**src/rtl/rom_loader.sv**
```systemverilog
// ROM backdoor loader: halts the system and streams bytes into ROM over single wishbone writes.
// Optional build macro ROM_LOADER_CHECKSUM_EN enables the running 8-bit checksum of acked bytes.
//
// state     | meaning
// ----------+-------------------------------------------------------------
// IDLE      | waiting for start; outputs quiet, checksum/error held
// HALT_WAIT | halt asserted, letting CPU/ROMs settle for HALT_DELAY cycles
// FETCH     | byte_ready high, waiting for a stream byte
// WRITE     | wishbone write in flight, waiting for ack or timeout
// DONE      | one-cycle done pulse, halt released
module rom_loader #(
  parameter int HALT_DELAY = 2,
  parameter int TIMEOUT    = 16
) (
  input  logic        clock,
  input  logic        reset_n,
  input  logic        start,
  input  logic        abort,
  input  logic [11:0] start_addr,
  input  logic [11:0] length,
  input  logic        byte_valid,
  input  logic [7:0]  byte_data,
  output logic        byte_ready,
  output logic        halt,
  output logic        busy,
  output logic        done,
  output logic        error,
  output logic [7:0]  checksum,
  output logic        wb_cyc_o,
  output logic        wb_strobe_o,
  output logic        wb_we_o,
  output logic [31:0] wb_addr_o,
  output logic [31:0] wb_data_o,
  input  logic        wb_ack_i
);

  typedef enum logic [2:0] {
    S_IDLE,
    S_HALT_WAIT,
    S_FETCH,
    S_WRITE,
    S_DONE
  } state_t;

  state_t      state_q, state_d;
  logic [11:0] addr_q, addr_d;
  logic [11:0] rem_q, rem_d;
  logic [7:0]  data_q, data_d;
  logic [7:0]  timer_q, timer_d;
  logic        err_q, err_d;
  logic        abort_pend_q, abort_pend_d;
  logic        start_acc;
  logic        commit;

  always_ff @(posedge clock or negedge reset_n) begin
    if (!reset_n) begin
      state_q      <= S_IDLE;
      addr_q       <= 12'h000;
      rem_q        <= 12'h000;
      data_q       <= 8'h00;
      timer_q      <= 8'h00;
      err_q        <= 1'b0;
      abort_pend_q <= 1'b0;
    end else begin
      state_q      <= state_d;
      addr_q       <= addr_d;
      rem_q        <= rem_d;
      data_q       <= data_d;
      timer_q      <= timer_d;
      err_q        <= err_d;
      abort_pend_q <= abort_pend_d;
    end
  end

  // One down-counter serves as the halt settle timer and the write ack timeout.
  always_comb begin
    state_d      = state_q;
    addr_d       = addr_q;
    rem_d        = rem_q;
    data_d       = data_q;
    timer_d      = timer_q;
    err_d        = err_q;
    abort_pend_d = abort_pend_q;
    start_acc    = 1'b0;
    commit       = 1'b0;

    case (state_q)
      S_IDLE: begin
        if (start && !abort) begin
          start_acc    = 1'b1;
          addr_d       = start_addr;
          rem_d        = length;
          err_d        = 1'b0;
          abort_pend_d = 1'b0;
          timer_d      = 8'(HALT_DELAY - 1);
          state_d      = (length == 12'h000) ? S_DONE : S_HALT_WAIT;
        end
      end

      S_HALT_WAIT: begin
        if (abort) begin
          err_d   = 1'b1;
          state_d = S_DONE;
        end else if (timer_q == 8'h00) begin
          state_d = S_FETCH;
        end else begin
          timer_d = timer_q - 8'h01;
        end
      end

      S_FETCH: begin
        if (abort) begin
          err_d   = 1'b1;
          state_d = S_DONE;
        end else if (byte_valid) begin
          data_d       = byte_data;
          timer_d      = 8'(TIMEOUT - 1);
          abort_pend_d = 1'b0;
          state_d      = S_WRITE;
        end
      end

      S_WRITE: begin
        if (wb_ack_i) begin
          commit = 1'b1;
          addr_d = addr_q + 12'h001;
          rem_d  = rem_q - 12'h001;
          if (abort || abort_pend_q) begin
            err_d   = 1'b1;
            state_d = S_DONE;
          end else if (rem_q == 12'h001) begin
            state_d = S_DONE;
          end else begin
            state_d = S_FETCH;
          end
        end else if (timer_q == 8'h00) begin
          err_d   = 1'b1;
          state_d = S_DONE;
        end else begin
          timer_d = timer_q - 8'h01;
          // An abort during a write is remembered and honoured once the write completes.
          if (abort) abort_pend_d = 1'b1;
        end
      end

      S_DONE: begin
        state_d = S_IDLE;
      end

      default: begin
        state_d = S_IDLE;
      end
    endcase
  end

`ifdef ROM_LOADER_CHECKSUM_EN
  logic [7:0] csum_q, csum_d;

  always_comb begin
    csum_d = csum_q;
    if (start_acc) csum_d = 8'h00;
    else if (commit) csum_d = csum_q + data_q;
  end

  always_ff @(posedge clock or negedge reset_n) begin
    if (!reset_n) csum_q <= 8'h00;
    else          csum_q <= csum_d;
  end

  assign checksum = csum_q;
`else
  assign checksum = 8'h00;
`endif

  assign busy        = (state_q == S_HALT_WAIT) || (state_q == S_FETCH) || (state_q == S_WRITE);
  assign halt        = busy;
  assign byte_ready  = (state_q == S_FETCH);
  assign done        = (state_q == S_DONE);
  assign error       = err_q;
  assign wb_cyc_o    = (state_q == S_WRITE);
  assign wb_strobe_o = wb_cyc_o;
  assign wb_we_o     = wb_cyc_o;
  assign wb_addr_o   = {18'b0, addr_q, 2'b00};
  assign wb_data_o   = {24'b0, data_q};

endmodule

```
**config.mk**
```make
export PLATFORM = asap7
export DESIGN_NAME = rom_loader
export DESIGN_NICKNAME = d
export VERILOG_FILES = /design/src/rtl/rom_loader.sv
export SDC_FILE = /design/constraint.sdc
export NUM_CORES = 1
export LEC_CHECK = 0
export ABC_CLOCK_PERIOD_IN_PS = 450
export BUFFER_PORTS_ARGS = -buffer_cell BUFx2_ASAP7_75t_R
export CAP_MARGIN = 10
export CORE_MARGIN = 1
export CORE_UTILIZATION = 48
export CORNER = WC
export DETAILED_ROUTE_END_ITERATION = 10
export HOLD_SLACK_MARGIN = 10.0
export PLACE_DENSITY = 0.79
export SYNTH_ARGS = -nofsm -noshare
export SYNTH_HDL_FRONTEND = slang
export SYNTH_SLANG_ARGS = --single-unit
```
**constraint.sdc**
```tcl
# times in ps, capacitances in fF
create_clock -name clock -period 450 [get_ports clock]
set_input_delay 90 -clock clock [delete_from_list [all_inputs] [get_ports clock]]
set_output_delay 90 -clock clock [all_outputs]
set_load 1 [all_outputs]
```
**asap7_excerpts/config.mk**
```make
# Excerpt of asap7/config.mk
# A value set with ?= is a default, which the design's own settings replace.
export DONT_USE_CELLS          = *x1p*_ASAP7* *xp*_ASAP7*
export DONT_USE_CELLS          += SDF* ICG*
export IO_PLACER_H             ?= M4
export IO_PLACER_V             ?= M5
export PLACE_DENSITY ?= 0.60
export MIN_ROUTING_LAYER       ?= M2
export MIN_CLK_ROUTING_LAYER   ?= M4
export MAX_ROUTING_LAYER       ?= M7
```
**asap7_excerpts/tech.lef**
```lef
# Excerpt of asap7/lef/asap7_tech_1x_201209.lef
LAYER M2
  TYPE ROUTING ;
  DIRECTION HORIZONTAL ;
  WIDTH 0.018 ;
  PITCH 0.045 0.036 ;
END M2
LAYER M3
  TYPE ROUTING ;
  DIRECTION VERTICAL ;
  PITCH 0.036 ;
  WIDTH 0.018 ;
END M3
LAYER M4
  TYPE ROUTING ;
  DIRECTION HORIZONTAL ;
  PITCH 0.048 ;
  WIDTH 0.024 ;
END M4
LAYER M5
  TYPE ROUTING ;
  DIRECTION VERTICAL ;
  PITCH 0.048 ;
  WIDTH 0.024 ;
END M5
LAYER M6
  TYPE ROUTING ;
  DIRECTION HORIZONTAL ;
  PITCH 0.064 ;
  WIDTH 0.032 ;
END M6
LAYER M7
  TYPE ROUTING ;
  DIRECTION VERTICAL ;
  PITCH 0.064 ;
  WIDTH 0.032 ;
  TYPE ROUTING ;
  DIRECTION VERTICAL ;
END M7
# Excerpt of asap7/lef/asap7sc7p5t_28_R_1x_220121a.lef
SITE asap7sc7p5t
  CLASS CORE ;
  SIZE 0.054 BY 0.270 ;
END asap7sc7p5t
```
**asap7_excerpts/setRC.tcl**
```tcl
# Excerpt of asap7/setRC.tcl
# kohm/um and fF/um, for estimates until the routed wires are extracted.
set_layer_rc -layer M2 -resistance 4.62311E-02 -capacitance 1.84542E-01
set_layer_rc -layer M3 -resistance 3.63251E-02 -capacitance 1.53955E-01
set_layer_rc -layer M4 -resistance 2.03083E-02 -capacitance 1.89434E-01
set_layer_rc -layer M5 -resistance 1.93005E-02 -capacitance 1.71593E-01
set_layer_rc -layer M6 -resistance 1.18619E-02 -capacitance 1.76146E-01
set_layer_rc -layer M7 -resistance 1.25311E-02 -capacitance 1.47030E-01
set_wire_rc -signal -resistance 3.23151E-02 -capacitance 1.73323E-01
set_wire_rc -clock -resistance 5.13971E-02 -capacitance 1.44549E-01
```
**asap7_excerpts/cells.lib**
```liberty
/* An excerpt, not the whole library; the values are those that the flow read. Cells: for some kinds
   of gate, the type with the most instances after synthesis (run 1). It also covers part of the
   worst setup path after synthesis (run 1). Some of that path's arcs have their delay table, in
   full. Further tables are examples, with their first few index points only. Units and nominal
   conditions, the same in each file, are given once. Other cells, attributes and tables are
   omitted. */
/* asap7/lib/NLDM/asap7sc7p5t_AO_RVT_SS_nldm_211120.lib.gz */
library (asap7sc7p5t_AO_RVT_SS_nldm_211120) {
  delay_model : table_lookup;
  capacitive_load_unit (1,ff);
  leakage_power_unit : "1pW";
  time_unit : "1ps";
  voltage_unit : "1V";
  nom_temperature : 100;
  nom_voltage : 0.63;
  operating_conditions (PVT_0P63V_100C) {
    process : 1;
    temperature : 100;
    voltage : 0.63;
  }
  cell (AO21x1_ASAP7_75t_R) {
    area : 0.08748;
    leakage_power () {
      value : 1595.57;
    }
    pin (Y) {
      direction : output;
      function : "(A1 * A2) + (B)";
    }
    pin (A1) {
      direction : input;
      capacitance : 0.514506;
    }
    pin (A2) {
      direction : input;
      capacitance : 0.528252;
    }
    pin (B) {
      direction : input;
      capacitance : 0.529141;
    }
  }
}
/* asap7/lib/NLDM/asap7sc7p5t_INVBUF_RVT_SS_nldm_220122.lib.gz */
library (asap7sc7p5t_INVBUF_RVT_SS_nldm_211120) {
  lu_table_template (delay_template_7x7_x1) {
    variable_1 : input_net_transition;
    variable_2 : total_output_net_capacitance;
  }
  power_lut_template (power_template_7x7_x1) {
    variable_1 : input_transition_time;
    variable_2 : total_output_net_capacitance;
  }
  cell (BUFx2_ASAP7_75t_R) {
    area : 0.0729;
    leakage_power () {
      value : 1885.9;
    }
    pin (Y) {
      direction : output;
      function : "A";
      timing () {
        related_pin : "A";
        timing_sense : positive_unate;
        timing_type : combinational;
        cell_rise (delay_template_7x7_x1) {
          index_1 ("5, 10, 20, 40, 80, 160, 320");
          index_2 ("1.44, 2.88, 5.76, 11.52, 23.04, 46.08, 92.16");
          values ( \
            "24.4071, 29.7048, 39.3654, 58.0474, 95.0163, 168.819, 316.285", \
            "26.3042, 31.6256, 41.1868, 59.9505, 96.839, 170.67, 318.201", \
            "29.897, 35.1704, 44.8399, 63.53, 100.531, 174.337, 321.807", \
            "36.702, 41.9959, 51.6744, 70.2806, 107.291, 181.112, 328.579", \
            "46.8935, 52.3365, 62.1418, 80.8792, 117.768, 191.583, 339.081", \
            "60.9308, 66.7068, 76.5867, 95.437, 132.318, 205.994, 353.48", \
            "79.8397, 86.3696, 96.8407, 115.442, 152.355, 226.391, 373.977" \
          );
        }
      }
      internal_power () {
        related_pin : "A";
        rise_power (power_template_7x7_x1) {
          index_1 ("5, 10");
          index_2 ("1.44, 2.88");
          values ( \
            "0.136934, 0.143171", \
            "0.135041, 0.141069" \
          );
        }
      }
    }
    pin (A) {
      direction : input;
      capacitance : 0.5065;
    }
  }
  cell (INVx1_ASAP7_75t_R) {
    area : 0.04374;
    leakage_power () {
      value : 707.158;
    }
    pin (Y) {
      direction : output;
      function : "!A";
      timing () {
        related_pin : "A";
        timing_sense : negative_unate;
        timing_type : combinational;
        cell_rise (delay_template_7x7_x1) {
          index_1 ("5, 10, 20, 40, 80, 160, 320");
          index_2 ("0.72, 1.44, 2.88, 5.76, 11.52, 23.04, 46.08");
          values ( \
            "9.93603, 14.6233, 23.8787, 42.3144, 79.1168, 152.711, 299.817", \
            "11.7055, 16.4251, 25.6911, 44.1006, 80.8881, 154.471, 301.598", \
            "15.21, 20.0288, 29.3156, 47.7034, 84.4857, 158.116, 305.027", \
            "20.1677, 26.8262, 36.9058, 55.3468, 92.0173, 165.379, 312.396", \
            "26.7299, 36.0015, 49.924, 70.5385, 107.323, 180.453, 327.172", \
            "35.0102, 47.861, 67.3146, 96.2208, 137.845, 211.234, 357.597", \
            "45.5214, 63.2034, 89.6068, 130.32, 188.379, 272.288, 419.513" \
          );
        }
      }
    }
    pin (A) {
      direction : input;
      capacitance : 0.578766;
    }
  }
}
/* asap7/lib/NLDM/asap7sc7p5t_SEQ_RVT_SS_nldm_220123.lib */
library (asap7sc7p5t_SEQ_RVT_SS_nldm_220123) {
  lu_table_template (delay_template_7x7) {
    variable_1 : input_net_transition;
    variable_2 : total_output_net_capacitance;
  }
  power_lut_template (passive_power_template_7x1) {
    variable_1 : input_transition_time;
  }
  cell (DFFASRHQNx1_ASAP7_75t_R) {
    area : 0.37908;
    leakage_power () {
      value : 4004.39;
    }
    pin (QN) {
      direction : output;
      function : "IQN";
      timing () {
        related_pin : "CLK";
        timing_sense : non_unate;
        timing_type : rising_edge;
        cell_rise (delay_template_7x7) {
          index_1 ("5, 10, 20, 40, 80, 160, 320");
          index_2 ("0.72, 1.44, 2.88, 5.76, 11.52, 23.04, 46.08");
          values ( \
            "75.4111, 83.5419, 97.0244, 119.339, 158.132, 232.379, 380.235", \
            "77.2531, 85.3986, 98.8772, 121.191, 159.987, 234.236, 382.081", \
            "80.9714, 89.1247, 102.605, 124.919, 163.711, 237.961, 385.814", \
            "87.9139, 96.0466, 109.524, 131.846, 170.7, 245.036, 392.446", \
            "98.813, 106.946, 120.426, 142.748, 181.592, 255.913, 403.476", \
            "114.235, 122.371, 135.837, 158.144, 196.988, 271.286, 418.959", \
            "135.732, 143.872, 157.338, 179.663, 218.5, 292.651, 440.443" \
          );
        }
      }
    }
    pin (CLK) {
      direction : input;
      capacitance : 0.433982;
      internal_power () {
        when : "(!D * !RESETN * !SETN * !QN)";
        rise_power (passive_power_template_7x1) {
          index_1 ("5, 10");
          values ( \
            "0.212268, 0.210696" \
          );
        }
      }
    }
    pin (D) {
      direction : input;
      capacitance : 0.527811;
    }
    pin (RESETN) {
      direction : input;
      capacitance : 0.704025;
    }
    pin (SETN) {
      direction : input;
      capacitance : 1.02641;
    }
    ff (IQN,IQNN) {
      clear : "!SETN";
      clocked_on : "CLK";
      next_state : "!D";
      preset : "!RESETN";
    }
  }
}
```
==> Word-level counts from Yosys, hierarchy flattened <==
Cells that the tools add are included.
{ "totals": {"regBits": 45, "out_inout_bits": 80, "word_cells": 83} }
{ "classes": {"add_sub_neg": 3, "eq_ne": 18, "muxes": 35, "n_bitwise": 1, "reduce_logical": 19} }
{ "op_table": {"columns": ["operator", "count"], "rows": [
  ["2-to-1 mux 12 bit", 4],
  ["2-to-1 mux 8 bit", 6],
  ["case mux 12 bit (2 select lines)", 2],
  ["case mux 8 bit (4 select lines)", 1],
  ["2-to-1 mux 3 bit", 10],
  ["!= test 2 bit (second input constant)", 7],
  ["adder 12 x 1 -> 12 bit (second input constant)", 1],
  ["== test 12 x 1 -> 1 bit (second input constant)", 1],
  ["zero test 12 bit", 1],
  ["case mux 3 bit (4 select lines)", 1],
  ["subtractor 12 x 1 -> 12 bit (second input constant)", 1],
  ["2-to-1 mux 1 bit", 9],
  ["zero test 8 bit", 1],
  ["subtractor 8 x 1 -> 8 bit (second input constant)", 1],
  ["AND reduction 7 bit", 1],
  ["== test 3 x 2 -> 1 bit (second input constant)", 2],
  ["!= test 3 bit (second input constant)", 2],
  ["case mux 1 bit (3 select lines)", 2],
  ["AND reduction 3 bit", 2],
  ["AND reduction 6 bit", 1],
  ["nonzero test 3 bit", 2],
  ["AND reduction 5 bit", 1],
  ["!= test 2 x 1 -> 1 bit (second input constant)", 2],
  ["AND reduction 4 bit", 1],
  ["12 further kinds", 14]
]} }

==> Depth between registers and ports, before layout <==
Gate-level depths: netlist (run 1).
{ "logic_depth": {"word_depth": 5, "depth_mapped": 9} }

==> Worst setup path before layout (run 1) <==
Ideal clock, no wire load.
{ "synth_path": {"path_kind": "reg2out", "start": "register state_q[2]", "end": "output wb_strobe_o", "t_arrival_ps": 378.5, "path_slack_ps": -18.5, "stages_incl_launch_ff": 7, "path_cell_list": "DFFASRHQNx1 > INVx1 > OR3x1 > INVx1 > BUFx2 > BUFx3 > BUFx2"} }
{ "synth_between": {"elab_chain_len": 1} }
{ "synth_rtl": {"columns": ["item", "line_no", "text"], "rows": [
  ["start, declared", "45", "state_t state_q, state_d;"],
  ["start signal, assigned", "65", "state_q <= state_d;"],
  ["== test 3 x 2 -> 1 bit", "180", "assign wb_cyc_o = (state_q == S_WRITE);"],
  ["end, declared", "30", "output logic wb_strobe_o,"]
]} }
Every way passes these cells.

==> Worst setup path after layout (run 1) <==
{ "layout_path": {"start": "register state_q[1]", "end": "register timer_q[3]"} }
{ "layout_between": {"elab_chain_len": 3, "word_cells_on_any_way": 12, "cone_classes": "eq/ne: 8; mux: 1; reduce/logical: 3"} }
{ "layout_rtl": {"columns": ["item", "line_no", "text"], "rows": [
  ["== test 3 x 2 -> 1 bit (tied with other cells)", "87", "case (state_q)"],
  ["!= test 2 bit (no line) / nonzero test 4 bit (equally long branches)", null, null],
  ["AND reduction 6 bit (no line)", null, null],
  ["end signal, assigned", "69", "timer_q <= timer_d;"],
  ["end, declared", "49", "logic [7:0] timer_q, timer_d;"]
]} }
Parallel ways exist; a longest one is shown, timed or not.
A chain may end at the register's enable or synchronous reset.

==> Cells and area after synthesis (run 1), for the excerpt's cell types <==
{ "synth_cell_usage": {"columns": ["lib_cell", "count", "area_um2"], "rows": [
  ["BUFx2", 68, 4.957],
  ["DFFASRHQNx1", 45, 17.059],
  ["INVx1", 44, 1.925],
  ["AO21x1", 26, 2.274],
  ["other types (30)", 198, 21.083],
  ["all cells", 381, 47.298]
]} }

==> Worst setup path after synthesis (run 1), arc by arc <==
Ideal clock, no wire load.
{ "synth_path_start": {"path_kind": "reg2out", "launch_clock_arrival_ps": 0.0} }
{ "synth_path_arcs": {"columns": ["lib_cell", "pins", "edges", "input_slew_ps", "fanout", "output_load_fF", "cell_delay_ps"], "rows": [
  ["DFFASRHQNx1", "CLK -> QN", "rise -> rise", 0.0, 3, 1.88, 85.9],
  ["INVx1", "A -> Y", "rise -> fall", 48.0, 8, 3.87, 39.4],
  ["OR3x1", "C -> Y", "fall -> fall", 47.1, 4, 2.10, 60.7],
  ["INVx1", "A -> Y", "fall -> rise", 33.7, 9, 4.74, 46.4],
  ["BUFx2", "A -> Y", "rise -> rise", 72.7, 10, 5.20, 58.3],
  ["BUFx3", "A -> Y", "rise -> rise", 43.6, 12, 8.47, 51.1],
  ["BUFx2", "A -> Y", "rise -> rise", 46.4, 1, 1.00, 36.7]
]} }
{ "synth_capture": {"t_arrival_ps": 378.5, "required_time_ps": 360.0, "path_slack_ps": -18.5} }

==> results of run 1 <==
worst max path at each step:
stage	from	to	cells past startpoint
after floorplan	timer_q[0]$_DFFE_PN0P_	timer_q[2]$_DFFE_PN0P_	7
after detailed placement	state_q[0]$_DFFE_PN0P_	timer_q[0]$_DFFE_PN0P_	7
after CTS	state_q[0]$_DFFE_PN0P_	wb_cyc_o	5
after global placement	state_q[0]$_DFFE_PN0P_	timer_q[0]$_DFFE_PN0P_	7
after global routing	state_q[0]$_DFFE_PN0P_	wb_we_o	5
final	state_q[1]$_DFFE_PN0P_	timer_q[3]$_DFFE_PN0P_	7
synth_stat cells (all sizes together), types with 11 or more instances:
master | n | area share (%)
AND2 | 13 | 2.4
AND3 | 20 | 3.7
AO21 | 26 | 4.8
AOI21 | 11 | 2.7
BUF | 79 | 13
DFFASRHQN | 45 | 36
INV | 44 | 4.1
NAND2 | 14 | 2.6
NOR2 | 12 | 2.2
OA21 | 25 | 5.4
OR3 | 12 | 2.2
OR4 | 11 | 2.4
cells in the final DEF (no fill, tap or decap), types with 7 or more instances in the layout:
cell / instances
AOI22x1: 8
TIEHIx1: 45
BUFx2: 100
AO32x1: 7
AO21x1: 26
AOI21x1: 11
OA21x2: 25
NOR2x1: 11
INVx1: 41
BUFx3: 14
NAND2x1: 13
AND3x1: 20
OR4x1: 8
BUFx6f: 13
AND2x2: 12
DFFASRHQNx1: 45
AO22x1: 10
OR3x1: 12
OAI21x1: 7
TIELOx1: 52
tightest hold or removal path, stage by stage:
cell	delay, ps
BUFx2	24
OAI21x1	17
AOI22x1	13
metrics by stage:
stage               util (%)  total power [W]
floorplan                  -        0.0004770
global placement       57.21        0.0005280
detailed placement     57.21        0.0005328
CTS                    59.64        0.0006093
global route           61.52        0.0006718
finish                 61.52        0.0006466
cells by family (layout without fill, tap and decap cells):
kind of cell / count (synthesis) / in the layout
buf+inv: 123 / 178
simple gates: 107 / 107
compound gates: 103 / 103
flops: 45 / 45
other cells: 2 / 97
xor+xnor: 1 / 1
layer usage:
metal	wire length, um	up-vias	share of wire, %	GRT usage [%]
M7	0	-	0	0
M6	0	0	0	0
M5	60	0	5.8	3.145
M4	133	68	13	3.268
M3	509	300	49	17.49
M2	338	2042	32	18.66
M1	-	1464	-	-
layout make-up:
class                      count  area (um^2)
timing repair buffer         126        10.64
sequential                    45        17.06
fill                         514        36.96
inverter                      44        1.983
tap                           72        2.100
clock inverter                 1       0.1166
clock buffer                   7       0.7144
multi-input combinational    211        22.23
tie                           97        4.243
registers in the layout, indices dropped and copies added, names as in the netlist:
name and count:
addr_q 12, error 1, data_q 8, abort_pend_q 1
state_q 3, timer_q 8, rem_q 12
power by group through the flow:
stage / registers, W / logic [W] / clock network (W)
4_1_cts: 0.000187 / 0.000368 / 0.0000541
6_report: 0.000187 / 0.000406 / 0.0000528
2_1_floorplan: 0.000191 / 0.000286 / 0
5_1_grt: 0.000191 / 0.000425 / 0.0000562
3_3_place_gp: 0.000191 / 0.000337 / 0
3_5_place_dp: 0.000192 / 0.000341 / 0
what timing repair did:
item                       4_1_cts  5_1_grt
gates cloned                     0        1
pin swaps                        1        6
gates resized for setup         16       25
setup endpoints to repair       11       16
setup buffers                   13       14
==> metrics.md, run 1 <==
| Metric | Value |
|---|---|
| Status | `finished, violations left` |
| Failing checks | `setup timing` |
| Leak | `588.8 nW` |
| Final worst slack | `-2.596 ps` |
| Final cell count without fillers | `603` |
| Clock share of power | `8.2%` |
| Yosys reg bits | `45` |
| Most common cell on crit path | `BUFx3` |
| Total GRT Usage | `8.684%` |
| Hold_buf cts | `0` |
| Fmax | `2.209 GHz` |
| Vias | `3874` |
| Area grow syn2layout | `24.94%` |
| Placed cell count | `568` |
| R2R depth | `7` |
| Ratio of cells with drive above 1 in the final layout | `36.53%` |
| Least-Margin Pin Slew | `179.1 ps` |
| Unique masters post-synth | `34` |
| Place WS | `1.964 ps` |
| Placed inst area | `54.95 um^2` |
| Starting DRT DRC Count | `90` |
| Reg2reg start | `state_q[1]$_DFFE_PN0P_` |
| Clock transition at the registers of the reported paths | `65 ps` |
| # port buffers | `65` |
| Number of global-route vias before repair | `3683` |
| Sequential share of power | `29.0%` |
| Synth Cell Area | `47.30 um^2` |
| Simple-Gate Fraction of Synth Area | `21.61%` |
| Fin crit share | `100.6%` |
| Design Area, Final | `59.09 um^2` |
| CTS tree | `done` |
| Max-Cap Viols | `0` |
| Crit Reg-Reg Endpoint | `timer_q[3]$_DFFE_PN0P_` |
| Setup TNS Final | `-5.030 ps` |
| CP cell instances | `BUFx3, XOR2x1, AND3x1, OR4x2, BUFx3, NOR2x2, OA211x2` |
| Top FF cell, synth | `DFFASRHQNx1` |
| Mean area per synthesized cell | `0.1241 um^2` |
| Adder-cell share of the synthesized area | `0%` |
| Die ar. | `142.2 um^2` |
| Via-to-Cell Ratio | `6.425` |
| HP Class | `input port to flop` |
| Largest net degree at the start of global routing | `40` |
| Hold WS | `26.39 ps` |
| Total grt overflow | `0` |
| Final hold vios | `0` |
| P_int | `0.0003893 W` |
| Arr. time, crit path | `513 ps` |
| Hpwl dp | `782.6 um` |
| CP Launch Type | `flop` |
| Delay-heaviest family, CP | `simple AND/OR/NAND/NOR gates` |
| Buffers & Inverters on Critical Path | `2` |
| Worst-Skew Late Latency | `85 ps` |
| Starting Density | `49.24%` |
| Final WL | `1042 um` |
| Slew Viols, Final | `0` |
| Setup CP Type | `flop to flop` |
| CP peak stage delay | `120 ps` |
| XOR/XNOR Fraction of Synth Area | `0.3699%` |
| Post-synthesis compound-gate area fraction | `24.26%` |
| CTS Sinks | `45` |
| Number of detailed-route iterations in the first pass | `4` |
| Logic pwr share | `62.9%` |
| Psw | `0.0002567 W` |
| Slowest CP cell | `DFFASRHQNx1` |
| Critical Path End Type | `flop` |
| DR WL/cell | `1.728 um` |
| First-pass GRT wire length | `1618 um` |
| Main combinational cell family by area after synthesis | `compound AO/OA/AOI/OAI gates` |
| # IOs | `118` |
| Hold Crit Endpoint | `addr_q[10]$_DFFE_PN0P_` |
| Worst EP required | `510 ps` |
| Share of flip-flops with an asynchronous set or reset | `100.0%` |
| R2R setup slack | `-3 ps` |
| Die height | `11.93 um` |
| Max Root-Sink Buffers | `2` |
| Residual DRC | `0` |
| Post-Syn Instances | `381` |
| Normalized max-slew margin | `44.04%` |
| Root Buffer | `BUFx2` |
| Final setup viols | `4` |
| # rows | `36` |
| Gpl congestion | `0.5809` |
| ANT cells | `0` |
| Die W | `11.93 um` |
| Synth warnings | `1` |
| Post-layout min period | `452.6 ps` |
| Detail Route Antenna Nets | `0` |
| Worst Skew | `10.39 ps` |
| Core Area | `96.05 um^2` |
| Hold Crit Start | `start_addr[10]` |
| Inserted Clock Buffers | `5` |
| Sequential cell area fraction in the yosys report | `36.07%` |
| RSZ-0062 raised after global routing | `true` |
| Peak VDD IR | `4.278 mV` |
| Crit path max fanout | `7` |
| WHS Path Cells | `3` |
| Layout Nets | `568` |
| Sw frac | `39.70%` |
| Pwr Density | `10940 mW/mm^2` |
| CTS H-tree depth | `2` |
Note: power is estimated with default switching activity, not from simulation.
==> run 2: changes to the inputs <==
--- a/config.mk
+++ b/config.mk
@@ -14,6 +14,7 @@
 export DETAILED_ROUTE_END_ITERATION = 10
 export HOLD_SLACK_MARGIN = 10.0
 export PLACE_DENSITY = 0.79
+export RECOVER_POWER = 100
 export SYNTH_ARGS = -nofsm -noshare
 export SYNTH_HDL_FRONTEND = slang
 export SYNTH_SLANG_ARGS = --single-unit
==> run 2 against run 1 <==
Against the previous run: the run still ends with setup timing unresolved; register-to-register slack barely moved; clock power about the same; global-route usage did not move; critical path type unchanged; hold slack worse by 0.80 ps; total power about the same; combinational power is essentially flat; via count stayed put; final area fell by 0.12%.
==> metrics.md, run 2 (synthesized netlist as in run 1, its figures left out) <==
| Metric | Value |
|---|---|
| Status | `finished, violations left` |
| Failing checks | `setup timing` |
| Root Buffer | `BUFx2` |
| Worst Skew | `10.39 ps` |
| HP Class | `input port to asynchronous set/reset pin` |
| # IOs | `118` |
| Hold_buf cts | `0` |
| DR WL/cell | `1.728 um` |
| First-pass GRT wire length | `1618 um` |
| Total GRT Usage | `8.684%` |
| Total grt overflow | `0` |
| Largest net degree at the start of global routing | `40` |
| Slew Viols, Final | `0` |
| CTS tree | `done` |
| Crit path max fanout | `7` |
| CP Launch Type | `flop` |
| Vias | `3874` |
| Max-Cap Viols | `0` |
| Core Area | `96.05 um^2` |
| Fmax | `2.209 GHz` |
| Fin crit share | `100.6%` |
| Die ar. | `142.2 um^2` |
| Placed cell count | `568` |
| Area grow syn2layout | `24.78%` |
| Setup CP Type | `flop to flop` |
| Max Root-Sink Buffers | `2` |
| Ratio of cells with drive above 1 in the final layout | `36.53%` |
| Worst EP required | `510 ps` |
| Pwr Density | `10950 mW/mm^2` |
| Number of global-route vias before repair | `3683` |
| # port buffers | `65` |
| Gpl congestion | `0.5809` |
| Crit. path cell count | `7` |
| Hpwl dp | `782.6 um` |
| Overall Power | `0.0006464 W` |
| Post-layout min period | `452.6 ps` |
| ANT cells | `0` |
| # rows | `36` |
| Worst-Skew Late Latency | `85 ps` |
| Least-Margin Pin Slew | `174.4 ps` |
| Delay-heaviest family, CP | `simple AND/OR/NAND/NOR gates` |
| Buffers & Inverters on Critical Path | `2` |
| Leak | `586.9 nW` |
| Most common cell on crit path | `BUFx3` |
| Die height | `11.93 um` |
| Residual DRC | `0` |
| Largest registers | `addr_q (12), rem_q (12)` |
| CTS H-tree depth | `2` |
| R2R depth | `7` |
| Commonest non-fill, non-tap cell in the layout | `BUFx2` |
| CP cell instances | `BUFx3, XOR2x1, AND3x1, OR4x2, BUFx3, NOR2x2, OA211x2` |
| Final cell count without fillers | `603` |
| Place WS | `1.964 ps` |
| Normalized max-slew margin | `45.49%` |
| RSZ-0062 raised after global routing | `true` |
| Die W | `11.93 um` |
| Arr. time, crit path | `513 ps` |
| Final setup viols | `4` |
| CP peak stage delay | `120 ps` |
| Final worst slack | `-2.596 ps` |
| Peak VDD IR | `4.278 mV` |
| Starting DRT DRC Count | `90` |
| Layout Nets | `568` |
| CTS Sinks | `45` |
| Clock transition at the registers of the reported paths | `64 ps` |
| Final hold vios | `0` |
| Inserted Clock Buffers | `5` |
| Via-to-Cell Ratio | `6.425` |
| Setup TNS Final | `-5.030 ps` |
| Commonest cells after routing, fill and taps aside | `BUFx2 (101), TIELOx1 (52), DFFASRHQNx1 (45), TIEHIx1 (45), INVx1 (41)` |
| Number of detailed-route iterations in the first pass | `4` |
| Hold WS | `25.58 ps` |
| Critical Path End Type | `flop` |
| Slowest CP cell | `DFFASRHQNx1` |
| Starting Density | `49.24%` |
| Detail Route Antenna Nets | `0` |
| Final WL | `1042 um` |
[run 2: layout make-up]
class	instances	area (um^2)
fill	515	37.03
multi-input combinational	211	22.23
sequential	45	17.06
timing repair buffer	126	10.57
tie	97	4.243
tap	72	2.100
inverter	44	1.983
clock buffer	7	0.7144
clock inverter	1	0.1166
[run 2: path summary, 6_finish.rpt]
check	start	to	slack, ps
worst max-delay path	state_q[1]$_DFFE_PN0P_	timer_q[3]$_DFFE_PN0P_	-3
worst min-delay path	reset_n	data_q[4]$_DFFE_PN0P_	26
worst max register to register	state_q[1]$_DFFE_PN0P_	timer_q[3]$_DFFE_PN0P_	-3
worst min register to register	addr_q[11]$_DFFE_PN0P_	addr_q[11]$_DFFE_PN0P_	85
max in group asynchronous	reset_n	rem_q[10]$_DFFE_PN0P_	258
min in group clock	start_addr[10]	addr_q[10]$_DFFE_PN0P_	26
[run 2: layer usage]
layer  wire, um  global-route usage (%)  vias to the layer above
M4          133                   3.268                       68
M3          509                   17.49                      300
M5           60                   3.145                        0
M2          338                   18.66                     2042
M7            0                       0                        -
M1            -                       -                     1464
M6            0                       0                        0
[run 2: power breakdown]
group / total (W) / switching, W / leakage [nW] / internal, W
logic: 0.000406 / 0.000190 / 465 / 0.000216
registers: 0.000187 / 0.0000357 / 108 / 0.000151
clock network: 0.0000528 / 0.0000307 / 13.4 / 0.0000221
[run 2: what timing repair did]
| action | 4_1_cts | 5_1_grt |
|---|---|---|
| gates cloned | 0 | 1 |
| setup endpoints to repair | 11 | 16 |
| resized for setup | 16 | 25 |
| setup buffers | 13 | 14 |
| hold endpoints to repair | 0 | 0 |
| pin swaps | 1 | 6 |
[run 2: through the flow]
stage / utilization [%] / cell area (um^2)
4_1_cts: 59.64 / 57.28
3_5_place_dp: 57.21 / 54.95
2_1_floorplan: - / 51.66
3_3_place_gp: 57.21 / 54.95
5_1_grt: 61.45 / 59.02
6_report: 61.45 / 59.02
==> run 3: changes to the inputs <==
--- a/config.mk
+++ b/config.mk
@@ -5,15 +5,16 @@
 export SDC_FILE = /design/constraint.sdc
 export NUM_CORES = 1
 export LEC_CHECK = 0
-export ABC_CLOCK_PERIOD_IN_PS = 450
+export ABC_CLOCK_PERIOD_IN_PS = 470
 export BUFFER_PORTS_ARGS = -buffer_cell BUFx2_ASAP7_75t_R
 export CAP_MARGIN = 10
 export CORE_MARGIN = 1
-export CORE_UTILIZATION = 48
+export CORE_UTILIZATION = 54
 export CORNER = WC
+export CTS_BUF_LIST = BUFx4_ASAP7_75t_R
 export DETAILED_ROUTE_END_ITERATION = 10
 export HOLD_SLACK_MARGIN = 10.0
-export PLACE_DENSITY = 0.79
+export PLACE_DENSITY = 0.84
 export RECOVER_POWER = 100
 export SYNTH_ARGS = -nofsm -noshare
 export SYNTH_HDL_FRONTEND = slang
==> constraint.sdc (replaced) <==
# times in ps, capacitances in fF
create_clock -name clock -period 470 [get_ports clock]
set_input_delay 94 -clock clock [delete_from_list [all_inputs] [get_ports clock]]
set_output_delay 94 -clock clock [all_outputs]
set_load 1 [all_outputs]
==> run 3 against run 2 <==
Against the previous run: combinational power down 20%; final cell count down 6.0%; die area down 9.3%; critical endpoint is now rem_q[4]$_DFFE_PN0P_; the flow now finishes without violations; maximum frequency down 1.0%.
==> metrics.md, run 3 (synthesized netlist as in run 1, its figures left out) <==
| Metric | Value |
|---|---|
| Peak VDD IR | `3.289 mV` |
| Buffers & Inverters on Critical Path | `4` |
| Final WL | `978 um` |
| R2R depth | `8` |
| Slowest CP cell | `DFFASRHQNx1` |
| Clock share of power | `7.9%` |
| Logic pwr share | `59.1%` |
| RSZ-0062 raised after global routing | `false` |
| Fmax | `2.187 GHz` |
| Total grt overflow | `0` |
| Clock transition at the registers of the reported paths | `39 ps` |
| Worst Skew | `5.595 ps` |
| Critical Path Start | `state_q[2]$_DFFE_PN0P_` |
| Commonest cells after routing, fill and taps aside | `BUFx2 (89), TIELOx1 (52), DFFASRHQNx1 (45), TIEHIx1 (45), INVx1 (44)` |
| Fin crit share | `97.27%` |
| Post-layout min period | `457.2 ps` |
| CP cell instances | `INVx1, OR3x1, INVx1, BUFx2, AO21x1, BUFx6f, OA21x2, OA22x2` |
| Sequential share of power | `32.9%` |
| Residual DRC | `0` |
| Delay-heaviest family, CP | `buffers and inverters` |
| Crit Reg-Reg Endpoint | `rem_q[4]$_DFFE_PN0P_` |
| HP Class | `input port to asynchronous set/reset pin` |
| Fillers | `502` |
| CP Launch Type | `flop` |
| M3 Usage GRT | `18.01%` |
| Die height | `11.36 um` |
| # IOs | `118` |
| CTS tree | `done` |
| Die ar. | `129.0 um^2` |
| Area grow syn2layout | `16.31%` |
| DR WL/cell | `1.725 um` |
| Commonest non-fill, non-tap cell in the layout | `BUFx2` |
| Core Util, Final | `64.52%` |
| First-pass GRT wire length | `1537 um` |
| Ratio of cells with drive above 1 in the final layout | `31.06%` |
| Number of detailed-route iterations in the first pass | `4` |
| Slew Viols, Final | `0` |
| Sw frac | `41.51%` |
| FF+latch area | `17.06 um^2` |
| Hpwl dp | `759.5 um` |
| Die W | `11.36 um` |
| Status | `finished, final reports clean` |
| Max Root-Sink Buffers | `2` |
| Worst EP required | `524 ps` |
| Psw | `0.0002290 W` |
| CTS Sinks | `45` |
| Crit path max fanout | `28` |
| Most common cell on crit path | `INVx1` |
| Normalized max-slew margin | `32.12%` |
| Starting Density | `55.47%` |
| ANT cells | `0` |
| M2 Usage GRT | `19.57%` |
| Least-Margin Pin Slew | `217.2 ps` |
| P_int | `0.0003221 W` |
| Vias | `3794` |
| Final worst slack | `12.83 ps` |
| Via-to-Cell Ratio | `6.691` |
| Detail Route Antenna Nets | `0` |
| Final setup viols | `0` |
| Critical Path End Type | `flop` |
| Final hold vios | `0` |
| Core Area | `85.26 um^2` |
| M4 usage | `3.609%` |
| Gpl congestion | `0.5562` |
| Total GRT Usage | `9.076%` |
| Reg2reg start | `state_q[2]$_DFFE_PN0P_` |
| Inserted Clock Buffers | `5` |
| Layout Nets | `537` |
| Place WS | `6.434 ps` |
| Multi-input logic area | `21.91 um^2` |
| Root Buffer | `BUFx4` |
| # port buffers | `65` |
| Setup CP Type | `flop to flop` |
| CP peak stage delay | `95 ps` |
| CTS H-tree depth | `2` |
| Max-Cap Viols | `0` |
| Leak | `496.9 nW` |
| R2R setup slack | `13 ps` |
| Worst-Skew Late Latency | `81 ps` |
| Largest net degree at the start of global routing | `40` |
| Starting DRT DRC Count | `100` |
| Arr. time, crit path | `511 ps` |
| Number of global-route vias before repair | `3547` |
| Pwr Density | `10030 mW/mm^2` |
| # rows | `34` |
| Largest registers | `addr_q (12), rem_q (12)` |
| GRT busiest layer | `M2` |
## run 3: routing by layer
layer	wire, um	vias up	share of wire (%)
M1	-	1402	-
M2	315	1994	32
M3	464	325	47
M4	131	73	13
M5	67	0	6.9
M6	0	0	0
M7	0	-	0
## run 3: worst max path at each step
stage	cells after the start	slack [ps]	endpoint
2_1_floorplan	7	2	timer_q[3]$_DFFE_PN0P_
3_3_place_gp	6	17	addr_q[5]$_DFFE_PN0P_
3_5_place_dp	6	6	addr_q[2]$_DFFE_PN0P_
4_1_cts	6	-1	addr_q[2]$_DFFE_PN0P_
5_1_grt	8	0.7	rem_q[4]$_DFFE_PN0P_
6_report	8	13	rem_q[4]$_DFFE_PN0P_
## run 3: through the flow
step	hold slack, ps	setup TNS, ps	total power [W]	instance area, um^2	instances
finish	39.36	0	0.0005517	55.01	567
detailed placement	85.41	0	0.0004959	53.58	552
floorplan	65.75	0	0.0004554	51.47	476
global route	38.84	0	0.0005733	55.01	567
CTS	40.16	-2.784	0.0005473	54.72	562
global placement	84.86	0	0.0004904	53.58	552
## run 3: layout make-up
class,count,share of cell area [%]
tap,68,3.605
timing repair buffer,95,13.17
inverter,44,3.499
tie,97,7.713
sequential,45,31.01
clock inverter,2,0.2385
clock buffer,5,0.9276
multi-input combinational,211,39.84
## run 3: what timing repair did
item	in CTS	in global routing
gates cloned	0	0
gates resized for setup	5	1
setup buffers	3	5
endpoints found under the setup margin	5	14
hold buffers	0	0
## run 3: power by group through the flow
stage	Combinational (W)	Sequential (W)	Clock, W
floorplan	0.000274	0.000182	0
global placement	0.000306	0.000184	0
detailed placement	0.000311	0.000185	0
CTS	0.000322	0.000181	0.0000445
global route	0.000342	0.000184	0.0000469
finish	0.000326	0.000182	0.0000438
